**src/rtl/avr_cpu_pkg.sv**
```systemverilog
// Shared AVR CPU types: fetch sequencer states, NOP encoding, instruction-length decode.
// Pure declarations; no latency or backpressure of its own.
// is_two_word() is also used by avr_cpu_decode, so keep it free of fetch-specific state.
package avr_cpu_pkg;

    typedef enum logic [1:0] {
        ST_BOOT    = 2'd0,
        ST_RUN     = 2'd1,
        ST_SKIP    = 2'd2,
        ST_SKIP_2W = 2'd3
    } fetch_state_t;

    localparam logic [15:0] NOP_OPCODE = 16'h0000;

    // LDS/STS: 1001_00sx_xxxx_0000, JMP/CALL: 1001_010x_xxxx_11cx
    function automatic logic is_two_word(input logic [15:0] op);
        logic lds_sts;
        logic jmp_call;
        lds_sts  = (op[15:10] == 6'b100100)  && (op[3:0] == 4'b0000);
        jmp_call = (op[15:9]  == 7'b1001010) && (op[3:2] == 2'b11);
        return lds_sts || jmp_call;
    endfunction

endpackage

```
**src/rtl/avr_cpu_fetch.sv**
```systemverilog
// Instruction fetch sequencer: owns the PC, drives a synchronous program memory, feeds execute.
// Latency: opcode one cycle after its address is issued; first valid opcode one cycle after reset release.
// Backpressure: stall freezes PC and memory read (pmem_en low); jump overrides stall. AVR_FETCH_SKIP2_EN: skip squashes both words of two-word ops.
module avr_cpu_fetch
    import avr_cpu_pkg::*;
#(
    parameter int          PC_WIDTH     = 11,
    parameter int unsigned RESET_VECTOR = 0
) (
    input  logic                clk,
    input  logic                rst,
    output logic [PC_WIDTH-1:0] pmem_addr,
    output logic                pmem_en,
    input  logic [15:0]         pmem_data,
    input  logic                stall,
    input  logic                jump,
    input  logic [PC_WIDTH-1:0] jump_addr,
    input  logic                skip,
    output logic [15:0]         opcode,
    output logic                opcode_valid,
    output logic [PC_WIDTH-1:0] pc
);

    localparam logic [PC_WIDTH-1:0] RST_PC = PC_WIDTH'(RESET_VECTOR);
    localparam logic [PC_WIDTH-1:0] PC_ONE = PC_WIDTH'(1);

    fetch_state_t        state;
    fetch_state_t        state_nxt;
    logic [PC_WIDTH-1:0] fetch_pc;
    logic [PC_WIDTH-1:0] fetch_pc_nxt;
    logic [PC_WIDTH-1:0] exec_pc;
    logic [PC_WIDTH-1:0] exec_pc_nxt;
    logic [PC_WIDTH-1:0] addr;
    logic                rd_en;
    logic                skip_second;

    // Only meaningful in ST_SKIP, where pmem_data holds the word being squashed.
`ifdef AVR_FETCH_SKIP2_EN
    assign skip_second = is_two_word(pmem_data);
`else
    assign skip_second = 1'b0;
`endif

    always_comb begin
        state_nxt    = state;
        fetch_pc_nxt = fetch_pc;
        exec_pc_nxt  = exec_pc;
        addr         = fetch_pc;
        rd_en        = 1'b1;
        case (state)
            ST_BOOT: begin
                exec_pc_nxt  = fetch_pc;
                fetch_pc_nxt = fetch_pc + PC_ONE;
                state_nxt    = ST_RUN;
            end
            ST_RUN: begin
                if (jump) begin
                    // Target is read this cycle, so it executes next cycle with no bubble.
                    addr         = jump_addr;
                    exec_pc_nxt  = jump_addr;
                    fetch_pc_nxt = jump_addr + PC_ONE;
                end else if (stall) begin
                    rd_en = 1'b0;
                end else begin
                    exec_pc_nxt  = fetch_pc;
                    fetch_pc_nxt = fetch_pc + PC_ONE;
                    if (skip) begin
                        state_nxt = ST_SKIP;
                    end
                end
            end
            ST_SKIP: begin
                exec_pc_nxt  = fetch_pc;
                fetch_pc_nxt = fetch_pc + PC_ONE;
                state_nxt    = skip_second ? ST_SKIP_2W : ST_RUN;
            end
            ST_SKIP_2W: begin
                exec_pc_nxt  = fetch_pc;
                fetch_pc_nxt = fetch_pc + PC_ONE;
                state_nxt    = ST_RUN;
            end
            default: begin
                state_nxt = ST_BOOT;
            end
        endcase
    end

    always_ff @(posedge clk or negedge rst) begin
        if (!rst) begin
            state    <= ST_BOOT;
            fetch_pc <= RST_PC;
            exec_pc  <= RST_PC;
        end else begin
            state    <= state_nxt;
            fetch_pc <= fetch_pc_nxt;
            exec_pc  <= exec_pc_nxt;
        end
    end

    assign pmem_addr    = addr;
    assign pmem_en      = rd_en;
    assign opcode       = (state == ST_RUN) ? pmem_data : NOP_OPCODE;
    assign opcode_valid = (state == ST_RUN);
    assign pc           = exec_pc;

endmodule
```
**config.mk**
```make
export PLATFORM = ihp-sg13g2
export DESIGN_NAME = avr_cpu_fetch
export DESIGN_NICKNAME = d
export VERILOG_FILES = /design/src/rtl/avr_cpu_pkg.sv /design/src/rtl/avr_cpu_fetch.sv
export SDC_FILE = /design/constraint.sdc
export NUM_CORES = 1
export LEC_CHECK = 0
export BUFFER_PORTS_ARGS = -buffer_cell sg13g2_buf_2
export CAP_MARGIN = 25
export CELL_PAD_IN_SITES_DETAIL_PLACEMENT = 1
export CELL_PAD_IN_SITES_GLOBAL_PLACEMENT = 1
export CORE_MARGIN = 24
export CORE_UTILIZATION = 41
export DETAILED_ROUTE_END_ITERATION = 10
export PLACE_DENSITY_LB_ADDON = 0.15
export SLEW_MARGIN = 20
export SYNTH_ARGS = -nofsm -noshare
export SYNTH_HDL_FRONTEND = slang
export SYNTH_SLANG_ARGS = --single-unit
```
**constraint.sdc**
```tcl
create_clock -name clk -period 2.6 [get_ports clk]
set_input_delay 0.13 -clock clk [delete_from_list [all_inputs] [get_ports clk]]
set_output_delay 0.13 -clock clk [all_outputs]
set_load 0.1 [all_outputs]
```
Word level (Yosys, flattened, before mapping)
Cells that the tools add are included.
{"block": "totals", "reg_bits": 24, "latchBits": 0, "ramBits": 0, "romBits": 0, "inputBits": 32, "wordCells": 31, "mem_count": 0}
{"block": "op_classes", "addsub": 2, "n_mul": 0, "div_mod_pow": 0, "magnitude_cmp": 0, "n_eq_ne": 7, "n_shift": 0, "mux": 16, "bitwise_logic": 0, "reduce_logical": 3}
{"operator": "11-bit 2-to-1 mux", "n": 6}
{"operator": "11-bit one-hot mux with 2 select lines", "n": 2}
{"operator": "11-bit by 1-bit adder with 11-bit output (second input constant)", "n": 2}
{"operator": "16-bit 2-to-1 mux", "n": 1}
{"operator": "2-bit 2-to-1 mux", "n": 3}
{"operator": "2-bit != test (second input constant)", "n": 3}
{"operator": "2-bit == test (second input constant)", "n": 2}
{"operator": "2-bit one-hot mux with 2 select lines", "n": 1}
{"operator": "1-bit 2-to-1 mux", "n": 3}
{"operator": "3-bit != test (second input constant)", "n": 1}
{"operator": "3-bit AND reduction", "n": 1}
{"operator": "3-bit OR reduction", "n": 1}
{"operator": "2-bit by 1-bit == test with 1-bit output (second input constant)", "n": 1}
{"operator": "2-bit logical NOT", "n": 1}

Logic depth before layout (Yosys ltp)
Gate-level depths: netlist of the first run.
{"block": "depth", "word_depth": 4, "mapped_depth": 6}

Least setup slack after synthesis of the first run
Ideal clock, no wire load.
{"block": "synth_timing", "path_kind": "reg2reg", "from": "reg state[1]", "to": "reg exec_pc[8], in the netlist pc[8]", "setup_ns": 0.130, "t_arrival_ns": 1.480, "required_time_ns": 2.470, "setup_slack_ns": 0.990, "stages_incl_launch_ff": 6, "path_buffers": 2, "path_cell_list": "dfrbpq_1 -> nand3b_1 -> buf_4 -> buf_4 -> o21ai_1 -> mux2_1"}
{"block": "synth_between", "elab_chain_cells": 3, "word_cells_on_any_way": 7, "classes_between": "4 x eq/ne; 1 x mux; 2 x reduce/logical"}
{"element": "start: declaration", "line": "avr_cpu_fetch.sv:27", "source": "fetch_state_t state;"}
{"element": "start signal: assignment", "line": "avr_cpu_fetch.sv:94", "source": "state <= state_nxt;"}
{"element": "2-bit == test or 2-bit logical NOT (tied branches)", "line": "avr_cpu_fetch.sv:50", "source": "case (state)"}
{"element": "3-bit OR reduction (no source line)"}
{"element": "11-bit one-hot mux with 2 select lines", "line": "avr_cpu_fetch.sv:50"}
{"element": "end signal: assignment", "line": "avr_cpu_fetch.sv:96", "source": "exec_pc <= exec_pc_nxt;"}
{"element": "end: declaration", "line": "avr_cpu_fetch.sv:31", "source": "logic [PC_WIDTH-1:0] exec_pc;"}
Parallel ways exist; a longest one is shown, timed or not.
A chain may end at the register's enable or synchronous reset.

Worst setup path after layout of the first run
{"block": "layout_timing", "from": "reg state[1]", "to": "out pmem_addr[2]"}
{"block": "layout_between", "elab_chain_cells": 2}
{"element": "2-bit by 1-bit == test with 1-bit output", "line": "avr_cpu_fetch.sv:50"}
{"element": "11-bit 2-to-1 mux", "line": "avr_cpu_fetch.sv:50"}
{"element": "end: declaration", "line": "avr_cpu_fetch.sv:12", "source": "output logic [PC_WIDTH-1:0] pmem_addr,"}
Every way passes these cells.

==> flow_summary_export.csv, run 1 <==
group,metric,value,unit
outcome,run_status,"completed",
setup_path,reg2reg_slack,1.33,ns
floorplanning,dieWidth,131,um
grt,grt_max_degree,9,
place,placed_area,3390,um^2
pwr,power.share.clock,10.9,%
grt,overflow,0,
sta,slew-limit-headroom,85.1,%
min_path,holdCritPathClass,"in2reg",
sta,finalMaxSlewViolations,0,
setup_path,setup.worst_path.end_class,"output pin",
pwr,pwr-share-comb,42.4,%
synth,netlist.area_leader.share,41.6,%
setup_path,reg2reg_end,"fetch_pc[6]",
grt,global_route.usage.total,6.01,%
final_layout,area.sequential,1180,um^2
floorplanning,tapCellCount,0,
clock_network,ctsResizeCount,0,
synth,synth_most_common_cell,"sg13g2_mux2_1",
clock_network,clock_tree.root_cell,"sg13g2_buf_4",
setup_path,worstSetupEndpoint,"pmem_addr[2]",
clock_network,cts-hold-fix-buffers,0,
clock_network,clkTransAtPathRegs,0.05,ns
final_layout,fin_nets,271,
synth,synth-seq-cells,24,
grt,grt_first_pass_wirelength,11.4,mm
setup_path,crit_start,"state[1]",
drt,wl_per_cell,31.7,um
pwr,power.share.switching,40.4,%
pwr,irDropWorstVdd,2.20,mV
place,io_buffers,71,
place,gpl.final_weighted_congestion,0.531,
setup_path,critical_path.max_fanout,8,
drt,drt_iter0_drc,82,
drt,dr_total_vias,1399,
setup_path,required,2.47,ns
sta,worst_hold_slack,0.0962,ns
floorplanning,row_count,21,
synth,synth_top_cells_by_area,"sg13g2_dfrbpq_1 42%, sg13g2_mux2_1 16%, sg13g2_and2_1 6.7%, sg13g2_xnor2_1 4.6%, sg13g2_buf_8 3.3%",
final_layout,n_diodes,0,
clock_network,cts_h_tree_lvls,2,
setup_path,critical_path_class,"reg2out",
pwr,total_switching_power,0.549,mW
final_layout,drive_above_1_share,32.9,%
pwr,power_frac_seq,46.7,%
grt,antenna_violations_before_repair,0,
sta,finalSetupViolations,0,
drt,vias_per_cell,5.90,
clock_network,clock_tree_from_tritoncts,"done",
flow_run,max_cap_viol_count,0,
clock_network,clock_sink_count,24,
floorplanning,floorplan.core_area,6550,um^2
synth,library_cell_with_the_largest_summed_area_after_synthesis,"sg13g2_dfrbpq_1",
synth,synthDistinctLibCells,26,
final_layout,syn_to_final_growth,22.6,%
sta,finalHoldViolations,0,
sta,timing.setup.tns,0,ns
drt,drcViolationCount,0,
synth,postSynth.topFlopCell,"sg13g2_dfrbpq_1",
drt,firstDrtPassIters,5,
clock_network,post_cts.repair.setup_buffers,0,
floorplanning,initial_utilization,43.1,%
final_layout,fillCellCount,466,
pwr,power.static_leakage,189,nW
clock_network,cts_buffers,5,
final_layout,utilization,52.9,%
clock_network,cts.path.max_buffers,2,
clock_network,clock_latency,0.19,ns
synth,ys_seq_area_share,41.6,%
drt,postRouteAntennaNets,0,
synth,area_of_the_mapped_netlist,2830,um^2
final_layout,design_area,3470,um^2
sta,layout_min_cycle_time,1.55,ns
sta,worstMarginPinSlew,0.374,ns
sta,post-route-period-util,59.5,%
setup_path,critical_path_arrival,1.42,ns
synth,synth_common_cells,"25 x sg13g2_mux2_1, 24 x sg13g2_dfrbpq_1, 21 x sg13g2_and2_1",
sta,number_of_max_fanout_violations_in_the_final_report,0,
synth,synth_fp_nets,191,
setup_path,r2r.worst_path.cells,5,
place,detailedPlacementHpwl,6.33,mm
floorplanning,boundaryPins,72,
floorplanning,fp.dieArea,17200,um^2
synth,synthCells,159,
drt,totalWireLength,7.51,mm
final_layout,multiInputGateArea,1440,um^2
synth,avgSynthCellArea,17.8,um^2
setup_path,rr_startpoint,"state[0]",
sta,max_freq,646,MHz
synth,synth.yosys.warnings,1,
sta,grt_setup_unrepaired,"no",
pwr,internal_power,0.808,mW
grt,first_global_vias,1570,
sta,timing.clock.skew,0.00546,ns
pwr,p_per_area,392,nW/um^2
floorplanning,die_y,131,um
setup_path,worstSetupStartpointType,"flip-flop",
-- final cells by class --
cell class,instances,share of cell area [%]
clock buffers,5,2.09
inverters,8,1.26
multi-input cells,117,41.6
flip-flops and latches,24,33.9
repair buffers,83,21.1
-- per-stage QoR --
stage                     setup slack (ns)  std cells  total power [mW]
after global routing                 0.952        237              1.41
after CTS                             1.05        237              1.37
after detailed placement              1.27        232              1.22
final                                 1.05        237              1.36
after floorplan                      0.990        159              1.09
after global placement                1.34        232              1.21
-- metal layers --
metal / part of all wire, % / GRT usage (%) / vias to the layer above / wire length [um]
Metal2: 57 / 16.1 / 635 / 4280
Metal1: - / - / 733 / -
Metal3: 41 / 8.85 / 31 / 3090
Metal4: 1.9 / 0 / 0 / 141
Metal5: 0 / 0 / - / 0
-- power groups by stage --
stage | sequential [mW] | combinational [mW] | clock [mW]
global route | 0.642 | 0.607 | 0.164
finish | 0.634 | 0.576 | 0.147
CTS | 0.635 | 0.583 | 0.151
floorplan | 0.757 | 0.336 | 0
detailed placement | 0.640 | 0.581 | 0
global placement | 0.635 | 0.573 | 0
-- worst min-delay path by stage --
stage | slack [ns] | end | cells past startpoint | start
5_1_grt | 0.10 | state[0] | 2 | skip
6_report | 0.1 | state[1] | 3 | skip
2_1_floorplan | 0.22 | state[1] | 2 | skip
3_5_place_dp | 0.30 | state[0] | 2 | skip
4_1_cts | 0.1 | state[1] | 3 | skip
3_3_place_gp | 0.28 | pc[0] | 2 | pc[0]
-- registers in the layout (all words and copies together) (netlist names) --
| name | flops |
|---|---|
| fetch_pc | 11 |
| state | 2 |
| pc | 11 |
-- cells in the final DEF, fill, tap and decap left out, drive strengths merged, types with 4 or more instances in the layout --
cell type and count:
and2 21, inv 8, o21ai 9, nand3 7, xnor2 9, a21oi 5, nor2 4, nand4 7
dfrbpq 24, buf 88, xor2 4, and3 4, mux2 25
-- critical path: stages, from the launching register on --
cell	delay (ns)
sg13g2_dfrbpq_1	0.20
sg13g2_nand3b_1	0.22
sg13g2_buf_1	0.20
sg13g2_buf_1	0.19
sg13g2_mux2_1	0.18
sg13g2_buf_2	0.22
-- cells by family after synthesis --
| group | synth area share [%] |
|---|---|
| xor gates and xnor gates | 6.68 |
| DFF | 41.6 |
| buffers and inverters | 7.38 |
| and+or+nand+nor | 20.7 |
| AOI/OAI and AO/OA | 7.64 |
| muxes | 16.0 |
Note: power is estimated with default switching activity, not from simulation.
==> run 2, diff against run 1 <==
--- a/config.mk
+++ b/config.mk
@@ -10,7 +10,7 @@
 export CELL_PAD_IN_SITES_DETAIL_PLACEMENT = 1
 export CELL_PAD_IN_SITES_GLOBAL_PLACEMENT = 1
 export CORE_MARGIN = 24
-export CORE_UTILIZATION = 41
+export CORE_UTILIZATION = 35
 export DETAILED_ROUTE_END_ITERATION = 10
 export PLACE_DENSITY_LB_ADDON = 0.15
 export SLEW_MARGIN = 20
==> constraint.sdc (replaced) <==
create_clock -name clk -period 1.3 [get_ports clk]
set_input_delay 0.065 -clock clk [delete_from_list [all_inputs] [get_ports clk]]
set_output_delay 0.065 -clock clk [all_outputs]
set_load 0.1 [all_outputs]
==> run 2 against run 1 <==
Against the previous run: critical path depth unchanged; wire length down 0.96%; combinational power up 100%; flip-flop and latch count unchanged; critical endpoint is now opcode[13]; highest routed layer unchanged.
==> flow_summary_export.csv, run 2 (synthesis results as in run 1) <==
group,metric,value,unit
sta,finalMaxSlewViolations,0,
clock_network,cts_buffers,5,
sta,number_of_max_fanout_violations_in_the_final_report,0,
pwr,irDropWorstVdd,4.93,mV
pwr,power.static_leakage,264,nW
final_layout,n_diodes,0,
floorplanning,floorplan.core_area,7800,um^2
sta,finalHoldViolations,0,
clock_network,clock_tree_from_tritoncts,"done",
clock_network,clock_sink_count,24,
pwr,design_power_total,2.72,mW
setup_path,critical_path.max_fanout,8,
drt,totalWireLength,7.44,mm
floorplanning,tapCellCount,0,
grt,grt_first_pass_wirelength,11.2,mm
grt,first_global_vias,1582,
pwr,p_per_area,761,nW/um^2
setup_path,worstSetupStartpointType,"flip-flop",
sta,slew-limit-headroom,90.2,%
drt,highest-signal-layer,"Metal4",
clock_network,clkTransAtPathRegs,0.04,ns
sta,timing.clock.skew,0.00504,ns
floorplanning,initial_utilization,36.2,%
drt,firstDrtPassIters,4,
flow_run,max_cap_viol_count,0,
sta,layout_min_cycle_time,1.20,ns
sta,timing.setup.tns,0,ns
floorplanning,row_count,23,
place,detailedPlacementHpwl,6.30,mm
clock_network,cts-hold-fix-buffers,0,
floorplanning,dieWidth,138,um
grt,antenna_violations_before_repair,0,
setup_path,critical_path_arrival,1.13,ns
setup_path,critical_path.n_buffers_inverters,3,
drt,wl_per_cell,30.4,um
final_layout,drive_above_1_share,32.7,%
floorplanning,die_y,138,um
sta,max_freq,836,MHz
final_layout,fin_nets,279,
final_layout,fillCellCount,549,
final_layout,layout_commonest_cell,"sg13g2_buf_2",
setup_path,reg2reg_slack,0.20,ns
setup_path,critical_path_class,"reg2out",
floorplanning,fp.dieArea,19000,um^2
final_layout,layout.cells.most_common_list,"64 x sg13g2_buf_2, 25 x sg13g2_mux2_1, 24 x sg13g2_dfrbpq_1, 21 x sg13g2_and2_1, 18 x sg13g2_buf_1",
setup_path,timing.critical_path.slowest_stage_cell,"sg13g2_dfrbpq_1",
drt,metal3WireLength,3.35,mm
final_layout,stdcell_count,245,
sta,worstMarginPinSlew,0.247,ns
place,dpl.cell_count,236,
place,io_buffers,71,
floorplanning,boundaryPins,72,
clock_network,cts.path.max_buffers,2,
sta,grt_setup_unrepaired,"no",
min_path,holdCritPathClass,"in2reg",
setup_path,required,1.24,ns
drt,drcViolationCount,0,
grt,overflow,0,
setup_path,max_stage_delay,0.20,ns
grt,grt_max_degree,9,
clock_network,clock_tree.root_cell,"sg13g2_buf_4",
drt,dr_total_vias,1422,
clock_network,clock_latency,0.19,ns
sta,finalSetupViolations,0,
drt,wirelength_metal2,4.04,mm
drt,postRouteAntennaNets,0,
final_layout,syn_to_final_growth,26.5,%
clock_network,cts_h_tree_lvls,2,
setup_path,cp_top_family,"buffers and inverters",
drt,drt_iter0_drc,56,
sta,post-route-period-util,92.0,%
place,gpl.final_weighted_congestion,0.590,
setup_path,cp_cell_sequence,"nor2b_2 -> buf_2 -> buf_1 -> and2_1 -> buf_4",
drt,vias_per_cell,5.80,
setup_path,setup.worst_path.end_class,"output pin",
outcome,run_status,"completed",
drt,metal4WireLength,48,um
grt,global_route.usage.total,5.27,%
[run 2: changes by cell type in the layout (fill, tap and decap cells not counted)]
cell	previous run	this run
sg13g2_buf_2	71	64
sg13g2_buf_1	12	18
sg13g2_buf_4	5	14
[run 2: path summary, 6_finish.rpt]
| check | depth (start not counted) | end | start |
|---|---|---|---|
| max in group asynchronous | 2 | fetch_pc[6] | rst |
| setup reg to reg | 6 | fetch_pc[0] | state[0] |
| setup / recovery | 5 | opcode[13] | state[0] |
| min in group asynchronous | 1 | fetch_pc[9] | rst |
| hold reg to reg | 2 | pc[0] | pc[0] |
| hold / removal | 3 | state[1] | skip |
[run 2: final cells by class]
type	instances	area [um^2]	area share [%]
Sequential cell	24	1180	32.9
Clock buffer	5	72.6	2.03
Timing Repair Buffer	91	842	23.5
Inverter	8	43.5	1.22
Multi-Input combinational cell	117	1440	40.3
[run 2: tightest hold or removal path: stages]
cell	delay [ns]
sg13g2_buf_2	0.06
sg13g2_nand3_1	0.04
sg13g2_inv_1	0.03
[run 2: per-layer routing]
metal   up-vias  track usage [%]
Metal1      749                -
Metal2      663             13.0
Metal3       10             8.56
Metal4        0                0
Metal5        -                0
[run 2: metrics by stage]
step / setup WS (ns) / hold slack, ns / instance area, um^2 / utilization (%)
after CTS: 0.00182 / 0.0317 / 3550 / 45.4
after detailed placement: 0.131 / 0.233 / 3420 / 43.9
after global routing: 0.0103 / 0.0516 / 3580 / 45.8
final: 0.104 / 0.0348 / 3580 / 45.8
after floorplan: -0.306 / 0.153 / 2840 / -
after global placement: 0.219 / 0.230 / 3420 / 43.9
[run 2: repair_timing]
action | in CTS | in global routing
pin swaps | 1 | 0
setup endpoints to repair | 9 | 15
hold endpoints to repair | 0 | 0
setup buffers | 1 | 3
gates resized for setup | 8 | 3
[run 2: power breakdown]
part	switching [mW]	internal, mW
combinational	0.852	0.311
sequential	0.0815	1.18
clock	0.156	0.142
==> run 3, diff against run 2 <==
--- a/config.mk
+++ b/config.mk
@@ -10,7 +10,7 @@
 export CELL_PAD_IN_SITES_DETAIL_PLACEMENT = 1
 export CELL_PAD_IN_SITES_GLOBAL_PLACEMENT = 1
 export CORE_MARGIN = 24
-export CORE_UTILIZATION = 35
+export CORE_UTILIZATION = 41
 export DETAILED_ROUTE_END_ITERATION = 10
 export PLACE_DENSITY_LB_ADDON = 0.15
 export SLEW_MARGIN = 20
==> constraint.sdc (replaced) <==
create_clock -name clk -period 1.38 [get_ports clk]
set_input_delay 0.069 -clock clk [delete_from_list [all_inputs] [get_ports clk]]
set_output_delay 0.069 -clock clk [all_outputs]
set_load 0.1 [all_outputs]
==> run 3 against run 2 <==
Against the previous run: core utilization grew 9.1 points; final cell count up 1.2%; register-to-register slack got worse by 0.02 ns; hold slack improved by 0.0034 ns; power fell by 5.2%; combinational power down 4%; design area rose by 0.61%; highest routed layer unchanged.
==> flow_summary_export.csv, run 3 (synthesis results as in run 1) <==
group,metric,value,unit
final_layout,utilization,54.9,%
sta,timing.clock.skew,0.00310,ns
setup_path,worstSetupStartpointType,"flip-flop",
floorplanning,dieWidth,131,um
clock_network,clock_tree_from_tritoncts,"done",
drt,wl_per_cell,31.9,um
clock_network,clkTransAtPathRegs,0.04,ns
sta,post-route-period-util,93.3,%
final_layout,design_area,3600,um^2
sta,finalHoldViolations,0,
flow_run,max_cap_viol_count,0,
drt,drcViolationCount,0,
final_layout,stdcell_count,248,
floorplanning,die_y,131,um
setup_path,critical_path_arrival,1.22,ns
sta,max_freq,776,MHz
sta,number_of_max_fanout_violations_in_the_final_report,0,
grt,first_global_vias,1607,
sta,finalMaxSlewViolations,0,
grt,global_route.usage.total,6.17,%
pwr,p_per_area,717,nW/um^2
pwr,irDropWorstVdd,5.77,mV
drt,dr_total_vias,1447,
setup_path,critical_path_class,"reg2out",
grt,antenna_violations_before_repair,0,
pwr,power.static_leakage,180,nW
floorplanning,row_count,21,
floorplanning,floorplan.core_area,6550,um^2
clock_network,cts-hold-fix-buffers,0,
floorplanning,fp.dieArea,17200,um^2
grt,overflow,0,
pwr,total_switching_power,1.04,mW
setup_path,setup.worst_path.end_class,"output pin",
outcome,run_status,"completed",
pwr,pwr-share-comb,43.0,%
clock_network,clock_latency,0.20,ns
floorplanning,tapCellCount,0,
floorplanning,boundaryPins,72,
pwr,internal_power,1.54,mW
sta,slew-limit-headroom,88.6,%
final_layout,syn_to_final_growth,27.3,%
drt,totalWireLength,7.92,mm
pwr,power.share.switching,40.3,%
place,gpl.final_weighted_congestion,0.532,
sta,worstMarginPinSlew,0.287,ns
final_layout,n_diodes,0,
floorplanning,initial_utilization,43.1,%
final_layout,drive_above_1_share,33.5,%
drt,vias_per_cell,5.83,
sta,grt_setup_unrepaired,"no",
final_layout,fillCellCount,472,
final_layout,layout_commonest_cell,"sg13g2_buf_2",
clock_network,cts.path.max_buffers,2,
pwr,power_frac_seq,46.1,%
clock_network,cts_h_tree_lvls,2,
clock_network,clock_tree.root_cell,"sg13g2_buf_4",
setup_path,required,1.31,ns
sta,finalSetupViolations,0,
place,placed_area,3420,um^2
final_layout,layout.cells.most_common_list,"68 x sg13g2_buf_2, 25 x sg13g2_mux2_1, 24 x sg13g2_dfrbpq_1, 21 x sg13g2_and2_1, 18 x sg13g2_buf_1",
pwr,design_power_total,2.58,mW
grt,grt_first_pass_wirelength,11.8,mm
grt,grt_max_degree,9,
drt,postRouteAntennaNets,0,
pwr,power.share.clock,10.9,%
setup_path,critical_path.max_fanout,4,
min_path,holdCritPathClass,"in2reg",
drt,drt_iter0_drc,100,
place,dpl.cell_count,236,
drt,firstDrtPassIters,4,
clock_network,cts_buffers,5,
place,io_buffers,71,
place,detailedPlacementHpwl,6.44,mm
final_layout,fin_nets,282,
clock_network,clock_sink_count,24,
sta,layout_min_cycle_time,1.29,ns
run 3: final timing paths:
check / start / to / slack [ns] / cells past startpoint
max in group asynchronous: rst / pc[3] / 0.98 / 2
min: skip / state[0] / 0.04 / 2
min in group asynchronous: rst / fetch_pc[5] / 0.13 / 1
max: state[1] / pmem_addr[7] / 0.09 / 5
max reg2reg: state[0] / fetch_pc[3] / 0.18 / 7
min reg2reg: pc[0] / pc[0] / 0.30 / 2
run 3: repair_timing:
action | in CTS | in global routing
setup endpoints to repair | 12 | 10
resized for setup | 8 | 1
pin swaps | 1 | 0
setup buffers | 4 | 3
run 3: cell type report:
class / instances / area [um^2] / share of cell area, %
clock buffer: 5 / 72.6 / 2.02
multi-input combinational: 117 / 1440 / 40.1
sequential: 24 / 1180 / 32.7
timing repair buffer: 94 / 864 / 24.0
inverter: 8 / 43.5 / 1.21
run 3: power groups by stage:
stage / clock network, mW / registers [mW] / logic, mW
floorplan: 0 / 1.43 / 0.636
global placement: 0 / 1.19 / 1.08
detailed placement: 0 / 1.20 / 1.10
CTS: 0.286 / 1.19 / 1.12
global route: 0.309 / 1.21 / 1.16
finish: 0.281 / 1.19 / 1.11
run 3: worst max-delay path: stages, from the launching register on:
cell             delay, ns
sg13g2_dfrbpq_1       0.20
sg13g2_nand3b_1       0.19
sg13g2_buf_4          0.14
sg13g2_buf_1          0.11
sg13g2_mux2_1         0.16
sg13g2_buf_2          0.22
run 3: per-stage QoR:
| step | TNS [ns] | hold WS (ns) | setup slack, ns |
|---|---|---|---|
| after floorplan | -0.226 | 0.157 | -0.226 |
| after global placement | 0 | 0.241 | 0.205 |
| after detailed placement | 0 | 0.238 | 0.170 |
| after CTS | 0 | 0.0356 | 0.0385 |
| after global routing | 0 | 0.0308 | 0.00581 |
| final | 0 | 0.0382 | 0.0920 |
run 3: metal layers:
layer | GRT usage [%] | wire length (um)
Metal2 | 17.0 | 4750
Metal5 | 0 | 0
Metal3 | 8.67 | 3090
Metal4 | 0 | 67
